[src/rtl/mux2_rr_arbiter.sv]
// Two-requester round-robin arbiter feeding one registered output stage.
// The grant locks to a requester until its LAST beat is accepted (HOLD_LAST=1).
//
// state | meaning
// IDLE  | no packet in flight; grant decided combinationally, PRI breaks ties
// LOCK0 | A0 owns the channel until its LAST beat is accepted
// LOCK1 | A1 owns the channel until its LAST beat is accepted
module mux2_rr_arbiter #(
  parameter int WIDTH     = 32,
  parameter bit HOLD_LAST = 1'b1
) (
  input  logic             CK,
  input  logic             RST,
  input  logic             A0_VALID,
  input  logic [WIDTH-1:0] A0_DATA,
  input  logic             A0_LAST,
  output logic             A0_READY,
  input  logic             A1_VALID,
  input  logic [WIDTH-1:0] A1_DATA,
  input  logic             A1_LAST,
  output logic             A1_READY,
  output logic             Z_VALID,
  output logic [WIDTH-1:0] Z_DATA,
  output logic             Z_LAST,
  input  logic             Z_READY,
  output logic             SL
);

  typedef enum logic [1:0] {
    IDLE  = 2'd0,
    LOCK0 = 2'd1,
    LOCK1 = 2'd2
  } state_t;

  state_t state, state_nxt;
  logic   pri, pri_nxt;
  logic   adv;
  logic   acc0, acc1, acc;
  logic   beat_last, pkt_end;

  assign adv = ~Z_VALID | Z_READY;

  // In IDLE each READY looks only at the other side's VALID and PRI, so the
  // two READYs can both be high when nobody is valid, but never both accept.
  always_comb begin
    A0_READY = 1'b0;
    A1_READY = 1'b0;
    case (state)
      IDLE: begin
        A0_READY = adv & (~A1_VALID | ~pri);
        A1_READY = adv & (~A0_VALID | pri);
      end
      LOCK0:   A0_READY = adv;
      LOCK1:   A1_READY = adv;
      default: begin
        A0_READY = 1'b0;
        A1_READY = 1'b0;
      end
    endcase
  end

  assign acc0      = A0_VALID & A0_READY;
  assign acc1      = A1_VALID & A1_READY;
  assign acc       = acc0 | acc1;
  assign beat_last = acc1 ? A1_LAST : A0_LAST;
  assign pkt_end   = beat_last | ~HOLD_LAST;

  always_comb begin
    state_nxt = state;
    pri_nxt   = pri;
    if (acc) begin
      if (pkt_end) begin
        state_nxt = IDLE;
        pri_nxt   = acc0;
      end else begin
        state_nxt = acc1 ? LOCK1 : LOCK0;
      end
    end
  end

  always_ff @(posedge CK) begin
    if (RST) begin
      state <= IDLE;
      pri   <= 1'b0;
    end else begin
      state <= state_nxt;
      pri   <= pri_nxt;
    end
  end

  // Payload registers hold their value on a drained cycle; only Z_VALID drops.
  always_ff @(posedge CK) begin
    if (RST) begin
      Z_VALID <= 1'b0;
      Z_DATA  <= '0;
      Z_LAST  <= 1'b0;
      SL      <= 1'b0;
    end else if (adv) begin
      Z_VALID <= acc;
      if (acc) begin
        Z_DATA <= acc1 ? A1_DATA : A0_DATA;
        Z_LAST <= pkt_end;
        SL     <= acc1;
      end
    end
  end

endmodule
[config.mk]
export PLATFORM = ihp-sg13g2
export DESIGN_NAME = mux2_rr_arbiter
export DESIGN_NICKNAME = d
export VERILOG_FILES = /design/src/rtl/mux2_rr_arbiter.sv
export SDC_FILE = /design/constraint.sdc
export NUM_CORES = 1
export LEC_CHECK = 0
export ABC_AREA = 1
export BUFFER_PORTS_ARGS = -buffer_cell sg13g2_buf_4
export CAP_MARGIN = 20
export CORE_ASPECT_RATIO = 0.8
export CORE_MARGIN = 20
export CORE_UTILIZATION = 35
export CTS_CLUSTER_SIZE = 7
export DETAILED_ROUTE_END_ITERATION = 8
export GPL_ROUTABILITY_DRIVEN = 0
export GPL_TIMING_DRIVEN = 1
export PLACE_DENSITY = 0.64
export SLEW_MARGIN = 0
export SYNTH_ARGS = -nofsm -noshare
export SYNTH_HDL_FRONTEND = slang
export SYNTH_SLANG_ARGS = --single-unit
[constraint.sdc]
create_clock -name CK -period 0.86 [get_ports CK]
set_input_delay 0.043 -clock CK [delete_from_list [all_inputs] [get_ports CK]]
set_output_delay 0.043 -clock CK [all_outputs]
set_load 0.05 [all_outputs]
# Word-level counts from Yosys, hierarchy flattened
# Index checks and enable logic that the tools add are counted.
[word_totals]
regBits = 38
inputBits = 71
output_inout_bits = 37
wordCells = 29
[op_classes]
eq_ne = 2
n_mux = 6
n_bitwise = 12
n_reduce_logical = 3
[ops]
columns = ["operator", "count"]
rows = [
  ["$mux W32", 1],
  ["$and A1 B1 Y1", 4],
  ["$mux W2", 2],
  ["$not A1 Y1", 4],
  ["$or A1 B1 Y1", 4],
  ["$pmux W1 S2", 2],
  ["$reduce_and A2 Y1", 2],
  ["$eq A2 B1 Y1 const B", 1],
  ["$eq A2 B2 Y1 const B", 1],
  ["$logic_not A2 Y1", 1],
  ["$mux W1", 1],
]

# Depth between registers and ports, before layout
# Gate-level depths: netlist (run 1).
[logic_depth]
ltp_word = 7
mapped_depth = 10
depth_no_buf = 7

# Worst setup path before layout (run 1)
# No wires, ideal clock.
[synth_timing]
path_type = "register -> register"
start = "register Z_VALID"
end = "register Z_LAST"
setup_time_ps = 123
arrival_ps = 964
t_required_ps = 737
slack_ps = -227
stages_incl_launch_ff = 10
path_buffers = 3
period_less_slack_ps = 1087
cell_sequence = "dfrbpq_1 a21oi_2 nand3_1 buf_4 nand2_2 buf_8 inv_8 buf_16 nand2_2 a21oi_1"
[synth_between]
elab_chain_cells = 7
elab_cells_between_ends = 11
cone_classes = "mux (3); bitwise (7); reduce/logical (1)"
[synth_rtl]
columns = ["element", "line_no", "text"]
rows = [
  ["from (decl)", "22", "output logic Z_VALID,"],
  ["from (signal assigned)", "94", "Z_VALID <= 1'b0;"],
  ["from (signal assigned)", "99", "Z_VALID <= acc;"],
  ["$not A1 Y1 *", "41", "assign adv = ~Z_VALID | Z_READY;"],
  ["$or A1 B1 Y1 *", "41", ""],
  ["$and A1 B1 Y1, on equally long branches", "50, 51", ""],
  ["$pmux W1 S2", "48", "case (state)"],
  ["$and A1 B1 Y1, on equally long branches", "62, 63", ""],
  ["$or A1 B1 Y1", "64", "assign acc = acc0 | acc1;"],
  ["$reduce_and A2 Y1 (no line)", "-", ""],
  ["to (signal assigned)", "102", "Z_LAST <= pkt_end;"],
  ["to (decl)", "24", "output logic Z_LAST,"],
]
# Every way passes the cells marked *; elsewhere a longest branch is shown, timed or not.
# A chain may end at the register's enable or synchronous reset.

# Worst setup path in the final report (run 1)
[layout_timing]
start = "register pri"
end = "register Z_DATA[15]"
[layout_between]
elab_chain_cells = 7
elab_cells_between_ends = 12
cone_classes = "mux (3); bitwise (8); reduce/logical (1)"
[layout_rtl]
columns = ["element", "line_no", "text"]
rows = [
  ["from (decl)", "36", "logic pri, pri_nxt;"],
  ["from (signal assigned)", "87", "pri <= pri_nxt;"],
  ["$not A1 Y1", "50", "A0_READY = adv & (~A1_VALID | ~pri);"],
  ["$or A1 B1 Y1", "50", ""],
  ["$and A1 B1 Y1", "50", ""],
  ["$pmux W1 S2", "48", ""],
  ["$and A1 B1 Y1", "62", "assign acc0 = A0_VALID & A0_READY;"],
  ["$or A1 B1 Y1", "64", ""],
  ["$reduce_and A2 Y1 (no line)", "-", ""],
  ["to (signal assigned)", "101", "Z_DATA <= acc1 ? A1_DATA : A0_DATA;"],
  ["to (decl)", "23", "output logic [WIDTH-1:0] Z_DATA,"],
]
# Parallel ways exist; a longest one is shown, timed or not.

==> metrics, run 1 <==
Final Setup Violations=39; Die Y=about 140 um; WHS=34.6 ps; worst-path cell chain=nor2_2 -> nand2_2 -> nand3_1 -> buf_4 -> nand2_2 -> buf_8 -> buf_2 -> o21ai_1 -> nor2_1; Critical Path Sink Type=register; number of synthesis warnings=1; vias in the first global route=2301; worst-margin pin slew=~160 ps; Initial Utilization=a little under two fifths; CP max-delay cell=dfrbpq_2; antenna-violating nets left=0; post-synthesis cell area=4050 sq um; Antenna Cells=0; Seq/Total Area, Yosys=46.0%; vias=2078; fin crit period=1010 ps; Clock Latency Late Sink=220 ps; period utilization=117%; CP peak stage delay=200 ps; input/output buffers=~110; Power Density=846 nW/um^2; Remaining Overflow, GRT=0; Tap Count=0; top cell type by total area after synthesis=dfrbpq_1; initial antenna violation count=0; Reg power frac=50.4%; switching pwr=1.46 mW; share of the synthesized area in the top cell type=46.0%; row count=24; # DRC=0; final net count=512; maximum vdd drop=between 15 and 20 mV; post-DR wirelength/cell=22.1 um; Clock power frac=15.9%; Tot Pwr=5.52 mW; total area of sequential cells=1870 sq um; GRT Resource Usage Total=around 6.3%; P&R area growth vs syn=61.2%; Vias/cell=approximately 4.7; unrepaired setup endpoints after global routing=yes; Place WS=-198 ps; Multi-input gate area=~1800 sq um; Worst Setup Path Type=register to register; CP Max Fanout=5; Worst path most repeated cell=nand2_2; library cells used by synthesis=24; largest net degree at the start of global routing=9; Max Cap Viol=0; Root Buffer=buf_4; top post-synthesis cells by area=dfrbpq_1 (46%), o21ai_1 (9.4%), nor2_1 (7.4%), nor3_2 (6.9%), and2_1 (5.6%); first-pass GRT wire length=15200 um; Leakage=325 nW; Startpoint Class=register; TritonCTS buffer count=9; WL final=9840 um; Min-Delay Path Class=input pin to register; Int Power=4.06 mW; CTS clock-pin slew for the worst setup and hold paths=40 ps; Gate power share=between 30 and 40%; setup ws final=-148 ps; status=complete, but fails checks; Initial DRC Count=slightly below 70; I/O pin total=~110; DP HPWL=8300 um; clock sink count=38; Sw Share=approximately a quarter; Avg Inst Size Synth=~16 sq um; final hold vios=0; share of cells above drive strength 1=41.9%; Worst Path Arrival=1120 ps; Core ar.=roughly 11000 sq um; max frequency=approximately 990 MHz; Max-slew headroom=93.4%; failing checks=setup timing; H-tree depth=3; max-fanout violation count=0; Slew Viols, Final=0; gate count of the mapped netlist=259; Die Span X=~160 um; die area=21800 sq um; Required @ worst endpoint=~970 ps; number of synthesized register bits=38; Layout fillers=slightly above 600; clock skew=6.42 ps; Clock Path Buffers=2; Initial DRT Pass Iterations=4; TritonCTS clock tree=done
-- critical path, delay by kind of cell, from the launching register on --
| kind | cells | cell delay [ps] |
|---|---|---|
| buffers and inverters | 3 | 310 |
| AND/OR/NAND/NOR | 5 | 290 |
| flip-flops | 1 | 200 |
| AO/OA/AOI/OAI | 1 | 100 |
-- layout make-up --
cell class	instances	area share, %
inverter	16	1.81
sequential	38	28.6
timing repair buffer	152	35.0
clock inverter	2	0.167
clock buffer	14	2.56
multi-input combinational	186	27.6
tie	38	4.23
-- Yosys cell counts --
| library cell | count |
|---|---|
| nor2_2 | 1 |
| a21oi_1 | 7 |
| buf_2 | 1 |
| nand2b_1 | 1 |
| buf_16 | 2 |
| and2_1 | 25 |
| inv_2 | 1 |
| nand2_1 | 12 |
| nor2_1 | 41 |
| o21ai_1 | 42 |
| a21oi_2 | 1 |
| buf_4 | 3 |
| nor2b_1 | 23 |
| nor3_2 | 17 |
| nand4_1 | 1 |
| buf_8 | 7 |
| inv_8 | 1 |
| tiehi | 1 |
| nand2_2 | 5 |
| inv_1 | 14 |
| dfrbpq_1 | 38 |
| nor3_1 | 6 |
| nand3_1 | 4 |
| buf_1 | 5 |
-- layout by cell type (no fill, tap or decap), types with 11 or more instances in the layout --
cell type / instances
tiehi: 38
nand2_1: 11
buf_4: 118
nor3_2: 22
nor2_1: 37
buf_1: 22
nor2b_1: 22
inv_1: 16
buf_8: 18
dfrbpq_1: 34
and2_1: 24
o21ai_1: 42
-- power groups by stage --
stage	Combinational, mW	Sequential, mW	Clock (mW)
6_report	1.87	2.78	0.876
5_1_grt	2.00	2.79	0.985
4_1_cts	1.82	2.78	0.903
3_5_place_dp	1.68	2.81	0
3_3_place_gp	1.67	2.80	0
2_1_floorplan	0.706	3.14	0
-- flip-flops by register name, indices dropped and copies added, names as in the netlist --
| register | count |
|---|---|
| pri | 1 |
| Z_LAST | 1 |
| Z_DATA | 32 |
| state | 2 |
| SL | 1 |
| Z_VALID | 1 |
-- routing by layer --
layer	track usage, %	routed length, um	vias to the layer above
Metal1	-	-	1197
Metal2	15.7	5360	867
Metal3	10.3	4420	14
Metal4	0	60	0
Metal5	0	0	-
-- kinds of logic (layout without fill, tap and decap cells) --
| kind of cell | Yosys count | in the layout | synth area share [%] |
|---|---|---|---|
| compound gates | 50 | 50 | 11.3 |
| buf+inv | 34 | 184 | 11.0 |
| flops | 38 | 38 | 46.0 |
| other cells | 1 | 38 | 0.179 |
| simple gates | 136 | 136 | 31.5 |
-- stage by stage --
step | cells | area, sq um | setup TNS [ps] | utilization (%)
2_1_floorplan | 296 | 4330 | -4000 | -
3_3_place_gp | 426 | 6000 | -4360 | 55.1
3_5_place_dp | 426 | 6000 | -5440 | 55.1
4_1_cts | 446 | 6410 | -4620 | 58.9
5_1_grt | 446 | 6530 | -7230 | 60.0
6_report | 446 | 6530 | -4860 | 60.0
-- final timing paths --
check,from,end,slack (ps),depth (start not counted)
worst max-delay path,pri$_SDFFE_PP0P_,Z_DATA[15]$_SDFFE_PP0P_,-150,9
worst min-delay path,A1_VALID,state[1]$_SDFFE_PP0P_,30,3
worst max register to register,pri$_SDFFE_PP0P_,Z_DATA[15]$_SDFFE_PP0P_,-150,9
worst min register to register,SL$_SDFFE_PP0P_,SL$_SDFFE_PP0P_,310,2
-- repair_timing --
action                                  4_1_cts  5_1_grt
endpoints found under the hold margin         5        0
gates resized for setup                      30       15
setup buffers                                 3        1
hold buffers                                  1        0
endpoints found under the setup margin       40       40
pin swaps                                     7       17
Note: power is estimated with default switching activity, not from simulation.
==> inputs of run 2 (changes only) <==
--- a/config.mk
+++ b/config.mk
@@ -16,6 +16,7 @@
 export GPL_ROUTABILITY_DRIVEN = 0
 export GPL_TIMING_DRIVEN = 1
 export PLACE_DENSITY = 0.64
+export RECOVER_POWER = 25
 export SLEW_MARGIN = 0
 export SYNTH_ARGS = -nofsm -noshare
 export SYNTH_HDL_FRONTEND = slang
==> metrics, run 2 (synthesis results as in run 1) <==
initial antenna violation count=0; TritonCTS clock tree=done; Crit path buffers/inverters=3; clock sink count=38; DP HPWL=8300 um; WL final=around 10000 um; Worst Setup Path Type=register to register; die area=21800 sq um; first-pass GRT wire length=between 15000 and 20000 um; Required @ worst endpoint=970 ps; GRT Resource Usage Total=6.29%; max-fanout violation count=0; largest net degree at the start of global routing=9; Leakage=326 nW; setup ws final=-153 ps; Die Span X=160 um; most frequent cells in the layout=buf_4 (110), o21ai_1 (42), tiehi (38), nor2_1 (37), dfrbpq_1 (34); Max Cap Viol=0; H-tree depth=3; Worst Path Arrival=1130 ps; Root Buffer=buf_4; final hold vios=0; maximum vdd drop=15.7 mV; final net count=512; unrepaired setup endpoints after global routing=yes; Slew Viols, Final=0; row count=24; share of cells above drive strength 1=40.1%; worst-path cell chain=nor2_2 -> nand2_2 -> nand3_1 -> buf_4 -> nand2_2 -> buf_8 -> buf_2 -> o21ai_1 -> nor2_1; critical path's top delay family=buffers and inverters; post-layout util=59.4%; CP max-delay cell=dfrbpq_2; Vias/cell=4.63; Initial Utilization=37.2%; clock skew=6.52 ps; worst-margin pin slew=242 ps; fin crit period=1010 ps; Core ar.=10900 sq um; # DRC=0; Place WS=-198 ps; CP Max Fanout=5; Die Y=136 um; Layout fillers=618; commonest non-fill, non-tap cell in the layout=buf_4; vias in the first global route=2301; Worst path most repeated cell=nand2_2; vias=2063; max frequency=987 MHz; antenna-violating nets left=0; Initial DRC Count=66; TritonCTS buffer count=9; Remaining Overflow, GRT=0; Max-slew headroom=90.4%; Startpoint Class=register; CP peak stage delay=around 200 ps; Largest Register=Z_DATA; Top Registers=Z_DATA (32), state (2); status=complete, but fails checks; period utilization=118%; Power Density=around 850 nW/um^2; failing checks=setup timing; Critical Path Sink Type=register; Initial DRT Pass Iterations=4; Tap Count=0; Clock Path Buffers=2; I/O pin total=108; input/output buffers=107; Largest register FFs=32; post-DR wirelength/cell=about 22 um; Min-Delay Path Class=input pin to register; Antenna Cells=0; P&R area growth vs syn=59.8%; CTS clock-pin slew for the worst setup and hold paths=40 ps; Final Setup Violations=39; Clock Latency Late Sink=220 ps
run 2: cell count changes in the layout (fill, tap and decap cells not counted):
| cell | delta |
|---|---|
| buf_1 | +8 |
| buf_4 | -8 |
run 2: report_power, final:
group,switching [mW],internal [mW],total [mW]
registers,0.0880,2.69,2.78
clock network,0.420,0.456,0.876
logic,0.951,0.882,1.83
total,1.46,4.03,5.49
run 2: layout make-up:
type	count	area [sq um]	share of cell area [%]
Clock buffer	14	167	2.58
Clock inverter	2	10.9	0.168
Tie cell	38	276	4.26
Sequential cell	38	1870	28.9
Timing Repair Buffer	152	2220	34.4
Inverter	16	118	1.82
Multi-Input combinational cell	186	1800	27.9
run 2: final timing paths:
kind	start	to	slack [ps]	cells past startpoint
min	A1_VALID	state[1]$_SDFFE_PP0P_	30	3
max	pri$_SDFFE_PP0P_	Z_DATA[15]$_SDFFE_PP0P_	-150	9
min reg2reg	SL$_SDFFE_PP0P_	SL$_SDFFE_PP0P_	310	2
max reg2reg	pri$_SDFFE_PP0P_	Z_DATA[15]$_SDFFE_PP0P_	-150	9
run 2: worst register-to-register path, stage delays in order, from the launching register on:
cell and delay (ps):
dfrbpq_2 200, nor2_2 70, nand2_2 50, nand3_1 50, buf_4 100, nand2_2 70, buf_8 110, buf_2 100
o21ai_1 100, nor2_1 50
run 2: what timing repair did:
| action | 4_1_cts | 5_1_grt |
|---|---|---|
| gates resized for setup | 30 | 15 |
| setup endpoints to repair | 40 | 40 |
| pin swaps | 7 | 17 |
| hold buffers | 1 | 0 |
| cloned | 0 | 0 |
| hold endpoints to repair | 5 | 0 |
| setup buffers | 3 | 1 |
run 2: routing by layer:
layer | global-route usage (%) | routed length (um) | vias up
Metal1 | - | - | 1195
Metal2 | 15.7 | 5350 | 860
Metal3 | 10.3 | 4450 | 8
Metal4 | 0 | 17 | 0
Metal5 | 0 | 0 | -
run 2: metrics by stage:
stage,power [mW],hold slack (ps),area [sq um],setup TNS [ps],instances
final,5.49,34.0,6470,-4900,446
after global routing,5.74,36.1,6470,-7230,446
after CTS,5.50,17.4,6410,-4620,446
after detailed placement,4.49,197,6000,-5440,426
after global placement,4.47,198,6000,-4360,426
after floorplan,3.85,95.7,4330,-4000,296
==> inputs of run 3 (changes only) <==
--- a/config.mk
+++ b/config.mk
@@ -17,6 +17,7 @@
 export GPL_TIMING_DRIVEN = 1
 export PLACE_DENSITY = 0.64
 export RECOVER_POWER = 25
+export SETUP_SLACK_MARGIN = 0.02
 export SLEW_MARGIN = 0
 export SYNTH_ARGS = -nofsm -noshare
 export SYNTH_HDL_FRONTEND = slang
==> metrics, run 3 (synthesis results as in run 1) <==
status=complete, but fails checks; failing checks=setup timing; Int Power=about 4.2 mW; Max Cap Viol=0; Startpoint Class=register; Critical Path Sink Type=register; Antenna Cells=0; post-DR wirelength/cell=22.9 um; Initial Utilization=between 30% and 40%; antenna-violating nets left=0; Tap Count=0; die area=21800 sq um; Remaining Overflow, GRT=0; input/output buffers=around 110; WL final=10500 um; WHS=~47 ps; max-fanout violation count=0; Sw Share=26.8%; CTS clock-pin slew for the worst setup and hold paths=40 ps; Min-Delay Path Class=input pin to register; switching pwr=1.52 mW; DP HPWL=8580 um; Initial DRC Count=118; Initial DRT Pass Iterations=4; Die Y=roughly 140 um; clock skew=8.86 ps; Final Cell Area=roughly 6800 sq um; Placed Instance Area=6050 sq um; Gate power share=35.2%; Final Setup Violations=37; fin crit period=1060 ps; Largest Register=Z_DATA; Core ar.=10900 sq um; P&R area growth vs syn=68.1%; Leakage=317 nW; # DRC=0; GRT Resource Usage Total=approximately 6.6%; Clock power frac=15.8%; Setup crit end=Z_DATA[21]$_SDFFE_PP0P_; Slew Viols, Final=0; commonest non-fill, non-tap cell in the layout=buf_4; Reg power frac=49.0%; unrepaired setup endpoints after global routing=yes; Vias/cell=4.65; Root Buffer=buf_4; Die Span X=approximately 160 um; period utilization=123%; most frequent cells in the layout=buf_4 (108), o21ai_1 (42), tiehi (38); TritonCTS clock tree=done; Worst Setup Path Type=register to register; CP Max Fanout=6; reg2reg setup slack=-200 ps; largest net degree at the start of global routing=9; clock sink count=38; Power Density=834 nW/um^2; initial antenna violation count=0; Required @ worst endpoint=970 ps; Critical Path Start=state[1]$_SDFFE_PP0P_; TritonCTS buffer count=9; share of cells above drive strength 1=a little over two fifths; Clock Latency Late Sink=~230 ps; final hold vios=0; vias=between 2000 and 2500; FF-to-FF path depth=10; Largest register FFs=32; Clock Path Buffers=2; Reg-to-Reg Start=state[1]$_SDFFE_PP0P_; row count=24; Tot Pwr=5.68 mW; first-pass GRT wire length=15800 um; I/O pin total=roughly 110; max frequency=roughly 950 MHz; Worst Path Arrival=approximately 1200 ps; worst-margin pin slew=240 ps; setup ws final=-197 ps; vias in the first global route=2383; maximum vdd drop=about 14 mV; Top Registers=Z_DATA (32), state (2); reg-to-reg critical path endpoint=Z_DATA[21]$_SDFFE_PP0P_; Max-slew headroom=about 90%; final net count=526; H-tree depth=3
==> run 3: how the worst min path moves through the flow <==
stage	from	cells past startpoint	slack (ps)	endpoint
2_1_floorplan	RST	1	100	Z_VALID$_SDFFE_PP0P_
5_1_grt	Z_READY	4	40	Z_VALID$_SDFFE_PP0P_
3_5_place_dp	RST	2	200	state[0]$_SDFFE_PP0P_
6_report	Z_READY	4	50	Z_VALID$_SDFFE_PP0P_
4_1_cts	RST	2	-50	state[0]$_SDFFE_PP0P_
3_3_place_gp	RST	2	200	Z_VALID$_SDFFE_PP0P_
==> run 3: through the flow <==
step	util [%]	setup TNS, ps	setup WS [ps]	cells
after floorplan	-	-4000	-123	296
final	62.5	-6000	-197	460
after global placement	55.6	-5320	-171	434
after CTS	60.3	-6220	-187	461
after detailed placement	55.6	-6730	-201	434
after global routing	62.5	-8890	-266	460
==> run 3: worst max-delay path: stages (launching register included) <==
cell and delay (ps):
dfrbpq_2 210, nor2_2 70, nand2_2 50, nand3_1 60, buf_1 80, nand2_2 70, buf_8 100, buf_16 80
buf_8 70, o21ai_1 110, nor2_2 40
==> run 3: routing by layer <==
metal   part of all wire [%]  vias to the layer above  track usage [%]  wire length [um]
Metal1                     -                     1228                -                 -
Metal2                    58                      905             17.4              6070
Metal3                    42                        6             10.0              4410
Metal4                  0.41                        0                0                43
Metal5                     0                        -                0                 0
==> run 3: power groups by stage <==
stage	Sequential (mW)	Combinational, mW	Clock [mW]
finish	2.78	2.00	0.895
global route	2.80	2.14	1.00
CTS	2.79	1.87	0.924
detailed placement	2.81	1.69	0
global placement	2.80	1.68	0
floorplan	3.14	0.717	0
==> run 3: what timing repair did <==
action	4_1_cts	5_1_grt
pin swaps	17	32
setup endpoints to repair	40	40
setup buffers	12	7
endpoints found under the hold margin	5	5
gates resized for setup	39	34
==> run 3: layout make-up <==
type	instances	area (sq um)
Fill cell	574	4080
Timing Repair Buffer	166	2530
Sequential cell	38	1870
Multi-Input combinational cell	186	1850
Tie cell	38	276
Clock buffer	14	167
Inverter	16	102
Clock inverter	2	10.9
